<file path="src/rtl/multicycle_control_pkg.sv">
// Shared definitions for the multicycle control unit and ALU control:
// state encodings, opcode constants, ALU op classes and mux select codes.
package multicycle_control_pkg;

  typedef enum logic [3:0] {
    S_FETCH  = 4'd0,
    S_DECODE = 4'd1,
    S_MEMADR = 4'd2,
    S_MEMRD  = 4'd3,
    S_MEMWB  = 4'd4,
    S_MEMWR  = 4'd5,
    S_EXEC   = 4'd6,
    S_RWB    = 4'd7,
    S_BRANCH = 4'd8,
    S_JUMP   = 4'd9
  } state_t;

  localparam logic [5:0] OP_RTYPE = 6'b000000;
  localparam logic [5:0] OP_LW    = 6'b100011;
  localparam logic [5:0] OP_SW    = 6'b101011;
  localparam logic [5:0] OP_BEQ   = 6'b000100;
  localparam logic [5:0] OP_J     = 6'b000010;

  // ALU operation classes handed to the ALU control unit
  localparam logic [1:0] ALU_OP_ADD   = 2'b00;
  localparam logic [1:0] ALU_OP_SUB   = 2'b01;
  localparam logic [1:0] ALU_OP_FUNCT = 2'b10;

  // ALU B-input select: register, constant 4, immediate, immediate << 2
  localparam logic [1:0] ALU_B_REG       = 2'b00;
  localparam logic [1:0] ALU_B_FOUR      = 2'b01;
  localparam logic [1:0] ALU_B_IMM       = 2'b10;
  localparam logic [1:0] ALU_B_IMM_SHIFT = 2'b11;

  // PC source select: ALU result, ALU output register, jump target
  localparam logic [1:0] PC_SRC_ALU     = 2'b00;
  localparam logic [1:0] PC_SRC_ALU_OUT = 2'b01;
  localparam logic [1:0] PC_SRC_JUMP    = 2'b10;

  typedef struct packed {
    logic       pc_write;
    logic       pc_write_cond;
    logic       i_or_d;
    logic       mem_read;
    logic       mem_write;
    logic       ir_write;
    logic       mem_to_reg;
    logic       reg_dst;
    logic       reg_write;
    logic       alu_src_a;
    logic [1:0] alu_src_b;
    logic [1:0] alu_op;
    logic [1:0] pc_source;
    logic       illegal_op;
  } ctrl_t;

  function automatic logic is_legal_op(input logic [5:0] op);
    return (op == OP_RTYPE) || (op == OP_LW) || (op == OP_SW) ||
           (op == OP_BEQ) || (op == OP_J);
  endfunction

endpackage

</file>
<file path="src/rtl/multicycle_control_decode.sv">
// Combinational state-to-control decode. Everything is Moore except the
// FETCH instruction-register / PC load, which waits for the memory, and
// the illegal-opcode flag, which is raised while DECODE sees a bad opcode.
module multicycle_control_decode
  import multicycle_control_pkg::*;
(
  input  logic   reset,
  input  state_t state,
  input  logic   mem_done,
  input  logic   opcode_illegal,
  output ctrl_t  ctrl
);

  // Per-state control values; all outputs forced low while in reset
  always_comb begin
    ctrl = '0;
    if (!reset) begin
      case (state)
        S_FETCH: begin
          ctrl.mem_read  = 1'b1;
          ctrl.alu_src_b = ALU_B_FOUR;
          ctrl.alu_op    = ALU_OP_ADD;
          ctrl.pc_source = PC_SRC_ALU;
          ctrl.ir_write  = mem_done;
          ctrl.pc_write  = mem_done;
        end
        S_DECODE: begin
          ctrl.alu_src_b  = ALU_B_IMM_SHIFT;
          ctrl.alu_op     = ALU_OP_ADD;
          ctrl.illegal_op = opcode_illegal;
        end
        S_MEMADR: begin
          ctrl.alu_src_a = 1'b1;
          ctrl.alu_src_b = ALU_B_IMM;
          ctrl.alu_op    = ALU_OP_ADD;
        end
        S_MEMRD: begin
          ctrl.mem_read = 1'b1;
          ctrl.i_or_d   = 1'b1;
        end
        S_MEMWB: begin
          ctrl.reg_write  = 1'b1;
          ctrl.mem_to_reg = 1'b1;
        end
        S_MEMWR: begin
          ctrl.mem_write = 1'b1;
          ctrl.i_or_d    = 1'b1;
        end
        S_EXEC: begin
          ctrl.alu_src_a = 1'b1;
          ctrl.alu_src_b = ALU_B_REG;
          ctrl.alu_op    = ALU_OP_FUNCT;
        end
        S_RWB: begin
          ctrl.reg_write = 1'b1;
          ctrl.reg_dst   = 1'b1;
        end
        S_BRANCH: begin
          ctrl.alu_src_a     = 1'b1;
          ctrl.alu_src_b     = ALU_B_REG;
          ctrl.alu_op        = ALU_OP_SUB;
          ctrl.pc_source     = PC_SRC_ALU_OUT;
          ctrl.pc_write_cond = 1'b1;
        end
        S_JUMP: begin
          ctrl.pc_write  = 1'b1;
          ctrl.pc_source = PC_SRC_JUMP;
        end
        default: ctrl = '0;
      endcase
    end
  end

endmodule

</file>
<file path="src/rtl/multicycle_control.sv">
// Multicycle datapath controller: state register, opcode latch and
// next-state logic; the per-state control decode lives in a sub-module.
module multicycle_control
  import multicycle_control_pkg::*;
#(
  parameter int USE_READY = 1
) (
  input  logic       clk,
  input  logic       reset,
  input  logic [5:0] opcode,
  input  logic       mem_ready,
  output logic       pc_write,
  output logic       pc_write_cond,
  output logic       i_or_d,
  output logic       mem_read,
  output logic       mem_write,
  output logic       ir_write,
  output logic       mem_to_reg,
  output logic       reg_dst,
  output logic       reg_write,
  output logic       alu_src_a,
  output logic [1:0] alu_src_b,
  output logic [1:0] alu_op,
  output logic [1:0] pc_source,
  output logic       illegal_op,
  output logic [3:0] state
);

  state_t     cur_state;
  state_t     next_state;
  logic [5:0] op_latched;
  logic       mem_done;
  logic       opcode_illegal;
  ctrl_t      ctrl;

  // Builds without a memory handshake treat every access as single-cycle
  assign mem_done       = (USE_READY != 0) ? mem_ready : 1'b1;
  assign opcode_illegal = !is_legal_op(opcode);

  // State register and opcode latch; reset overrides any pending transition
  always_ff @(posedge clk) begin
    if (reset) begin
      cur_state  <= S_FETCH;
      op_latched <= '0;
    end else begin
      cur_state <= next_state;
      if (cur_state == S_DECODE) begin
        op_latched <= opcode;
      end
    end
  end

  // Next-state selection; memory states hold until the access completes
  always_comb begin
    next_state = cur_state;
    case (cur_state)
      S_FETCH:  next_state = mem_done ? S_DECODE : S_FETCH;
      S_DECODE: begin
        case (opcode)
          OP_LW, OP_SW: next_state = S_MEMADR;
          OP_RTYPE:     next_state = S_EXEC;
          OP_BEQ:       next_state = S_BRANCH;
          OP_J:         next_state = S_JUMP;
          default:      next_state = S_FETCH;
        endcase
      end
      S_MEMADR: begin
        if (op_latched == OP_LW) begin
          next_state = S_MEMRD;
        end else if (op_latched == OP_SW) begin
          next_state = S_MEMWR;
        end else begin
          next_state = S_FETCH;
        end
      end
      S_MEMRD:  next_state = mem_done ? S_MEMWB : S_MEMRD;
      S_MEMWB:  next_state = S_FETCH;
      S_MEMWR:  next_state = mem_done ? S_FETCH : S_MEMWR;
      S_EXEC:   next_state = S_RWB;
      S_RWB:    next_state = S_FETCH;
      S_BRANCH: next_state = S_FETCH;
      S_JUMP:   next_state = S_FETCH;
      default:  next_state = S_FETCH;
    endcase
  end

  multicycle_control_decode u_decode (
    .reset          (reset),
    .state          (cur_state),
    .mem_done       (mem_done),
    .opcode_illegal (opcode_illegal),
    .ctrl           (ctrl)
  );

  assign pc_write      = ctrl.pc_write;
  assign pc_write_cond = ctrl.pc_write_cond;
  assign i_or_d        = ctrl.i_or_d;
  assign mem_read      = ctrl.mem_read;
  assign mem_write     = ctrl.mem_write;
  assign ir_write      = ctrl.ir_write;
  assign mem_to_reg    = ctrl.mem_to_reg;
  assign reg_dst       = ctrl.reg_dst;
  assign reg_write     = ctrl.reg_write;
  assign alu_src_a     = ctrl.alu_src_a;
  assign alu_src_b     = ctrl.alu_src_b;
  assign alu_op        = ctrl.alu_op;
  assign pc_source     = ctrl.pc_source;
  assign illegal_op    = ctrl.illegal_op;
  assign state         = cur_state;

endmodule

</file>
<file path="config.mk">
export PLATFORM = ihp-sg13g2
export DESIGN_NAME = multicycle_control
export DESIGN_NICKNAME = d
export VERILOG_FILES = /design/src/rtl/multicycle_control_pkg.sv /design/src/rtl/multicycle_control_decode.sv /design/src/rtl/multicycle_control.sv
export SDC_FILE = /design/constraint.sdc
export NUM_CORES = 1
export LEC_CHECK = 0
export BUFFER_PORTS_ARGS = -buffer_cell sg13g2_buf_2
export CAP_MARGIN = 20
export CORE_AREA = 18 18 81 84
export CTS_BUF_LIST = sg13g2_buf_16
export CTS_CLUSTER_SIZE = 6
export DETAILED_ROUTE_END_ITERATION = 8
export DIE_AREA = 0 0 99 102
export PLACE_DENSITY = 0.67
export REMOVE_ABC_BUFFERS = 1
export SYNTH_ARGS = -nofsm -noshare
export SYNTH_HDL_FRONTEND = slang
export SYNTH_SLANG_ARGS = --single-unit
export TNS_END_PERCENT = 30
</file>
<file path="constraint.sdc">
create_clock -name clk -period 0.9 [get_ports clk]
set_input_delay 0.135 -clock clk [delete_from_list [all_inputs] [get_ports clk]]
set_output_delay 0.135 -clock clk [all_outputs]
set_load 0.01 [all_outputs]
</file>
==> metrics.txt, run 1 <==
run status finished with violations; failing checks negative setup slack; number of unique standard cell types used by synthesis 30; sequential fraction of the synthesis area 34.5%; total inserted antenna cells 0; largest fanout of any net on the critical path 5; detailed-placement wirelength estimate 2710 um; largest net degree at the start of global routing 9; CP endpoint kind primary output; commonest cells in the synthesized netlist sg13g2_nand2_1, sg13g2_a21oi_1, sg13g2_dfrbpq_1; Worst Min Path Start opcode[4]; post-synthesis share of cell area spent on xor and xnor gates 2.05%; clock latency on the worst-skew pair 0.12 ns; DRC errors left 0; sequence of cells on the critical path nand2b_2 > nor2_2 > nand3b_1 > a21oi_2 > buf_2; transition time of the tightest slew-check pin 0.212 ns; post-synth top area cell sg13g2_dfrbpq_1; count of final max-slew check failures 0; count of endpoints failing hold in the final timing report 0; multiplexer share of the synthesized area 1.28%; buffers from clock root to sink, at most 2; gate count of the mapped netlist 105; MaxCap Viol Count 0; Hold/Removal Path Class input port to flip-flop; data arrival time of the critical path 0.82 ns; post-route Metal2 wirelength 1930 um; total iterations of the first detailed-routing run 4; final critical-path share of the clock period 106%; last weighted congestion value of the routability-driven placer 0.519; Rows 17; final layout net count 176; well tap count 0; I/O pin count 30; combinational family with the most area after synthesis simple AND/OR/NAND/NOR gates; core box area 4010 um2; total via count in the routed design 921; delay of the slowest cell on the worst path 0.20 ns; post-synthesis compound-gate area fraction 12.9%; clock transition time at the flip-flop clock pins of the worst setup and hold paths 0.02 ns; antenna violations before repair 0; mapped cell area 1420 um2; total number of H-tree levels 1; aggregate global-route resource usage 4.88%; count of buffering cells on the critical path with inverters included 1; Yosys warnings 1; average footprint of a synthesized cell 13.5 um2; number of register bits inferred by synthesis 10; hold slack final 0.212 ns; DR iter-0 viols 97; leakage power 135 nW; startpoint kind of the worst setup timing path flip-flop; Congestion Overflow GR 0; maximum vdd ir drop 0.0122 V; Crit Path Class flip-flop to primary output; number of sinks on the clock net 10; via density per instance 5.58; WL final 3610 um; CTS Buf Count 3; CP startpoint state[1]; number of global-route vias before repair 876; initial core utilization 35.4%; IO Port Bufs 29; RSZ-0062 raised after global routing yes; floorplan die height 102 um; number of nets with antenna violations after detailed routing 0; gate family responsible for the most delay along the worst path simple AND/OR/NAND/NOR gates; max frequency 1.04 GHz; most used flip-flop cell after synthesis sg13g2_dfrbpq_1; most numerous cell in the Yosys netlist sg13g2_nand2_1; Reg-to-Reg Start state[2]; Relative slew margins 91.5%; # fillers 228; worst setup margin -0.0574 ns; Die Footprint 10100 um2; total power 1.39 mW; cell at the root of the clock tree sg13g2_buf_16; CTS tree done; first-pass GRT wire length 5460 um; leading post-synthesis cells by cell area sg13g2_dfrbpq_1, sg13g2_nand2_1, sg13g2_a21oi_1; final setup violating endpoints 15; wire length on Metal3 1400 um; cell type of the slowest stage on the worst timing path sg13g2_dfrbpq_2; max-fanout violation count 0; Req. time, crit path 0.76 ns; post-synthesis to final-layout area growth 48.5%; Chip Width 99 um; ratio of total power to cell area 660 nW/um2; simple-gate portion of the synthesized area 39.8%; share of the synthesized area in the top cell type 34.5%; Layout Skew 0.00201 ns; fraction of layout instances using a drive strength above 1 38.2%; Tmin final 0.957 ns; length of routed Metal4 wiring 281 um; routed len/inst 21.9 um
## routing by layer
metal / GRT usage, % / share of wire (%)
Metal2: 12.3 / 53
Metal3: 6.91 / 39
Metal4: 0.940 / 7.8
Metal5: 0 / 0
## metrics by stage
step	instances	util (%)	setup WS, ns	setup TNS [ns]	instance area [um2]
finish	165	52.5	-0.0574	-0.414	2110
global route	165	52.5	-0.116	-1.57	2110
CTS	158	50.0	-0.0540	-0.233	2000
floorplan	107	-	-0.00421	-0.00862	1380
global placement	149	43.5	0.0131	0	1740
detailed placement	149	43.5	0.000624	0	1740
## tightest hold or removal path, stage by stage
cell and delay, ns:
sg13g2_buf_2 0.07, sg13g2_nand2_1 0.03, sg13g2_a21oi_1 0.05
## where the power goes
group          switching (mW)  internal (mW)  total [mW]
Combinational          0.0749         0.0607       0.136
Sequential            0.00706          0.623       0.630
Clock                   0.141          0.484       0.625
Total                   0.222           1.17        1.39
## state kept, by name, summed over array words and instances, names as in the netlist
name and flops:
state 4, op_latched 6
## cells by family (layout without fill, tap and decap cells)
kind of cell              after synthesis  count (layout)
buffers and inverters                  11              62
and+or+nand+nor                        61              61
AOI/OAI and AO/OA                      19              19
other                                   1              10
DFF                                    10              10
xor gates and xnor gates                2               2
muxes                                   1               1
## worst paths after layout
check / endpoint / slack [ns] / depth (start not counted)
worst max-delay path: illegal_op / -0.06 / 5
worst min-delay path: op_latched[4] / 0.21 / 3
worst max register to register: state[0] / -0.05 / 5
worst min register to register: op_latched[4] / 0.30 / 2
## area by class of cell
class / count / area [um2] / area share, %
Clock buffer: 3 / 136 / 6.46
Inverter: 4 / 21.8 / 1.03
Multi-Input combinational cell: 83 / 865 / 41.1
Sequential cell: 10 / 497 / 23.6
Tie cell: 10 / 72.6 / 3.45
Timing Repair Buffer: 55 / 513 / 24.4
## layout by cell type, fill, tap and decap left out, drive strengths merged, types with 2 or more instances in the layout
| cell type | Yosys | final |
|---|---|---|
| and3 | 2 | 2 |
| buf | 7 | 58 |
| nor4 | 2 | 2 |
| nand2b | 5 | 5 |
| nor2 | 11 | 11 |
| nor2b | 3 | 3 |
| a21oi | 10 | 10 |
| tiehi | 1 | 10 |
| or2 | 3 | 3 |
| xor2 | 2 | 2 |
| dfrbpq | 10 | 10 |
| nand2 | 17 | 17 |
| nor3 | 10 | 10 |
| a22oi | 3 | 3 |
| o21ai | 5 | 5 |
| and2 | 4 | 4 |
| inv | 4 | 4 |
## timing repair
action | 4_1_cts | 5_1_grt
endpoints found under the setup margin | 17 | 26
hold buffers | 0 | 0
gates cloned | 0 | 0
setup buffers | 6 | 7
pin swaps | 4 | 14
resized for setup | 16 | 10
(Power assumes the default switching activity.)
==> run 2, diff against run 1 <==
- CORE_AREA: 18 18 81 84 -> unset
- CORE_UTILIZATION: unset -> 29
- DIE_AREA: 0 0 99 102 -> unset
- PLACE_DENSITY: 0.67 -> 0.55
- clock period: 0.9 -> 1.07 ns (I/O delays scaled with it)
==> run 2 against run 1 <==
  * The flow now finishes without violations
  * Non-clock buffer count shrank 13
  * Flip-flop and latch count is the same
  * Design area shrank 9.4%
  * Combinational power shrank 25%
  * Worst setup slack gained 0.11 ns
  * Via count shrank 3.5%
  * First-iteration DRC count grew 12%
  * Critical path depth is the same
  * Hold slack gained 0.031 ns
  * Sequential power shrank 16%
  * Sequential share of layout area grew 2.4 points
  * Highest routed layer unchanged
==> metrics.txt, run 2 (synthesized netlist as in run 1, its figures left out) <==
antenna violations before repair 0; max-fanout violation count 0; delay of the slowest cell on the worst path 0.22 ns; post-synthesis to final-layout area growth 34.5%; I/O pin count 30; data arrival time of the critical path 0.86 ns; floorplan die height 105 um; gate family responsible for the most delay along the worst path buffers and inverters; worst-case reg-to-reg path depth 4; detailed-placement wirelength estimate 2800 um; via density per instance 5.85; initial core utilization 30.0%; Metal4 usage 0%; count of final max-slew check failures 0; number of global-route vias before repair 854; Worst Hold Path Cells 3; Reg-to-Reg Start state[0]; worst setup slack for register-to-register paths 0.17 ns; clock transition time at the flip-flop clock pins of the worst setup and hold paths 0.02 ns; routed len/inst 23.5 um; fraction of layout instances using a drive strength above 1 32.2%; cell at the root of the clock tree sg13g2_buf_16; leakage power 187 nW; CTS tree done; DR iter-0 viols 109; Worst Min Path Start opcode[4]; max frequency 0.980 GHz; Global Route Metal3 Usage 6.58%; MaxCap Viol Count 0; count of buffering cells on the critical path with inverters included 3; final layout net count 163; Layout Skew 0.00221 ns; IO Port Bufs 29; Req. time, crit path 0.91 ns; clock latency on the worst-skew pair 0.12 ns; final setup violating endpoints 0; Die Footprint 11000 um2; WL final 3580 um; transition time of the tightest slew-check pin 0.209 ns; register bank with the most flops op_latched; total iterations of the first detailed-routing run 4; sequence of cells on the critical path buf_4 > inv_1 > nor3_1 > or2_1 > buf_2; RSZ-0062 raised after global routing yes; DRC errors left 0; destination of the worst hold path op_latched[4]; maximum vdd ir drop 0.00600 V; worst slack at placement 0.124 ns; Tmin final 1.02 ns; final critical-path share of the clock period 95.4%; total inserted antenna cells 0; Crit Path Class flip-flop to primary output; Chip Width 105 um; cell type of the slowest stage on the worst timing path sg13g2_dfrbpq_2; number of flip-flops under the largest register name 6; ratio of total power to cell area 611 nW/um2; startpoint kind of the worst setup timing path flip-flop; largest fanout of any net on the critical path 7; finished layout cell area 1910 um2; CTS Buf Count 3; most congested layer reported by global routing Metal2; well tap count 0; number of nets with antenna violations after detailed routing 0; # fillers 307; total via count in the routed design 889; Relative slew margins 91.7%; CP endpoint kind primary output; commonest non-fill, non-tap cell in the layout sg13g2_buf_2; worst setup margin 0.0492 ns; first-pass GRT wire length 5540 um; count of endpoints failing hold in the final timing report 0; GR Layer Usage Metal2 13.0%; endpoint of the worst register-to-register path state[0]; number of cells on the critical path 5; Rows 18; Congestion Overflow GR 0; run status completed; total number of H-tree levels 1; number of sinks on the clock net 10; aggregate global-route resource usage 4.69%; Hold/Removal Path Class input port to flip-flop; core box area 4740 um2; count of hold buffers inserted by post-cts repair 0; buffers from clock root to sink, at most 2; largest net degree at the start of global routing 9; commonest non-fill, non-tap cells in the layout sg13g2_buf_2, sg13g2_nand2_1, sg13g2_buf_1, sg13g2_a21oi_1, sg13g2_tiehi; last weighted congestion value of the routability-driven placer 0.553; post-placement cell area 1700 um2
run 2: cell count changes in the layout (fill, tap and decap cells not counted), sizes merged:
cell | previous run | this run
buf | 58 | 45
run 2: layout make-up:
type	instances	area, um2	share of cell area, %
inverter	4	21.8	1.14
multi-input combinational	83	815	42.7
clock buffer	3	136	7.13
tie	10	72.6	3.80
timing repair buffer	42	367	19.2
sequential	10	497	26.0
run 2: what timing repair did:
action	4_1_cts	5_1_grt
endpoints found under the setup margin	3	10
setup buffers	0	5
gates resized for setup	4	7
pin swaps	0	3
run 2: worst max path at each step:
| stage | from | to | slack, ns |
|---|---|---|---|
| 5_1_grt | state[1] | illegal_op | -0.007 |
| 4_1_cts | state[1] | mem_read | 0.008 |
| 2_1_floorplan | state[1] | illegal_op | 0.14 |
| 3_3_place_gp | state[3] | mem_to_reg | 0.12 |
| 3_5_place_dp | state[0] | state[0] | 0.12 |
| 6_report | state[0] | pc_write | 0.05 |
run 2: per-stage QoR:
| step | utilization, % | instances | power [mW] | hold WS (ns) | setup TNS, ns |
|---|---|---|---|---|---|
| after floorplan | - | 107 | 0.582 | 0.213 | 0 |
| after global placement | 35.9 | 144 | 0.629 | 0.291 | 0 |
| after detailed placement | 35.9 | 144 | 0.630 | 0.292 | 0 |
| after CTS | 39.0 | 147 | 1.17 | 0.239 | 0 |
| after global routing | 40.3 | 152 | 1.20 | 0.248 | -0.0134 |
| final | 40.3 | 152 | 1.17 | 0.243 | 0 |
run 2: power by group:
group          internal (mW)  total [mW]  switching [mW]
clock network          0.408       0.533           0.125
registers              0.524       0.531         0.00664
logic                 0.0433       0.102          0.0584
total                  0.975        1.17           0.190
run 2: worst min-delay path, delay by kind of cell:
kind | cells | cell delay (ns)
AO/OA/AOI/OAI | 1 | 0.05
AND/OR/NAND/NOR | 1 | 0.04
buffers and inverters | 1 | 0.07
run 2: layer usage:
metal	part of all wire, %	wire length [um]
Metal5	0	0
Metal2	55	1970
Metal3	40	1430
Metal4	5.0	178
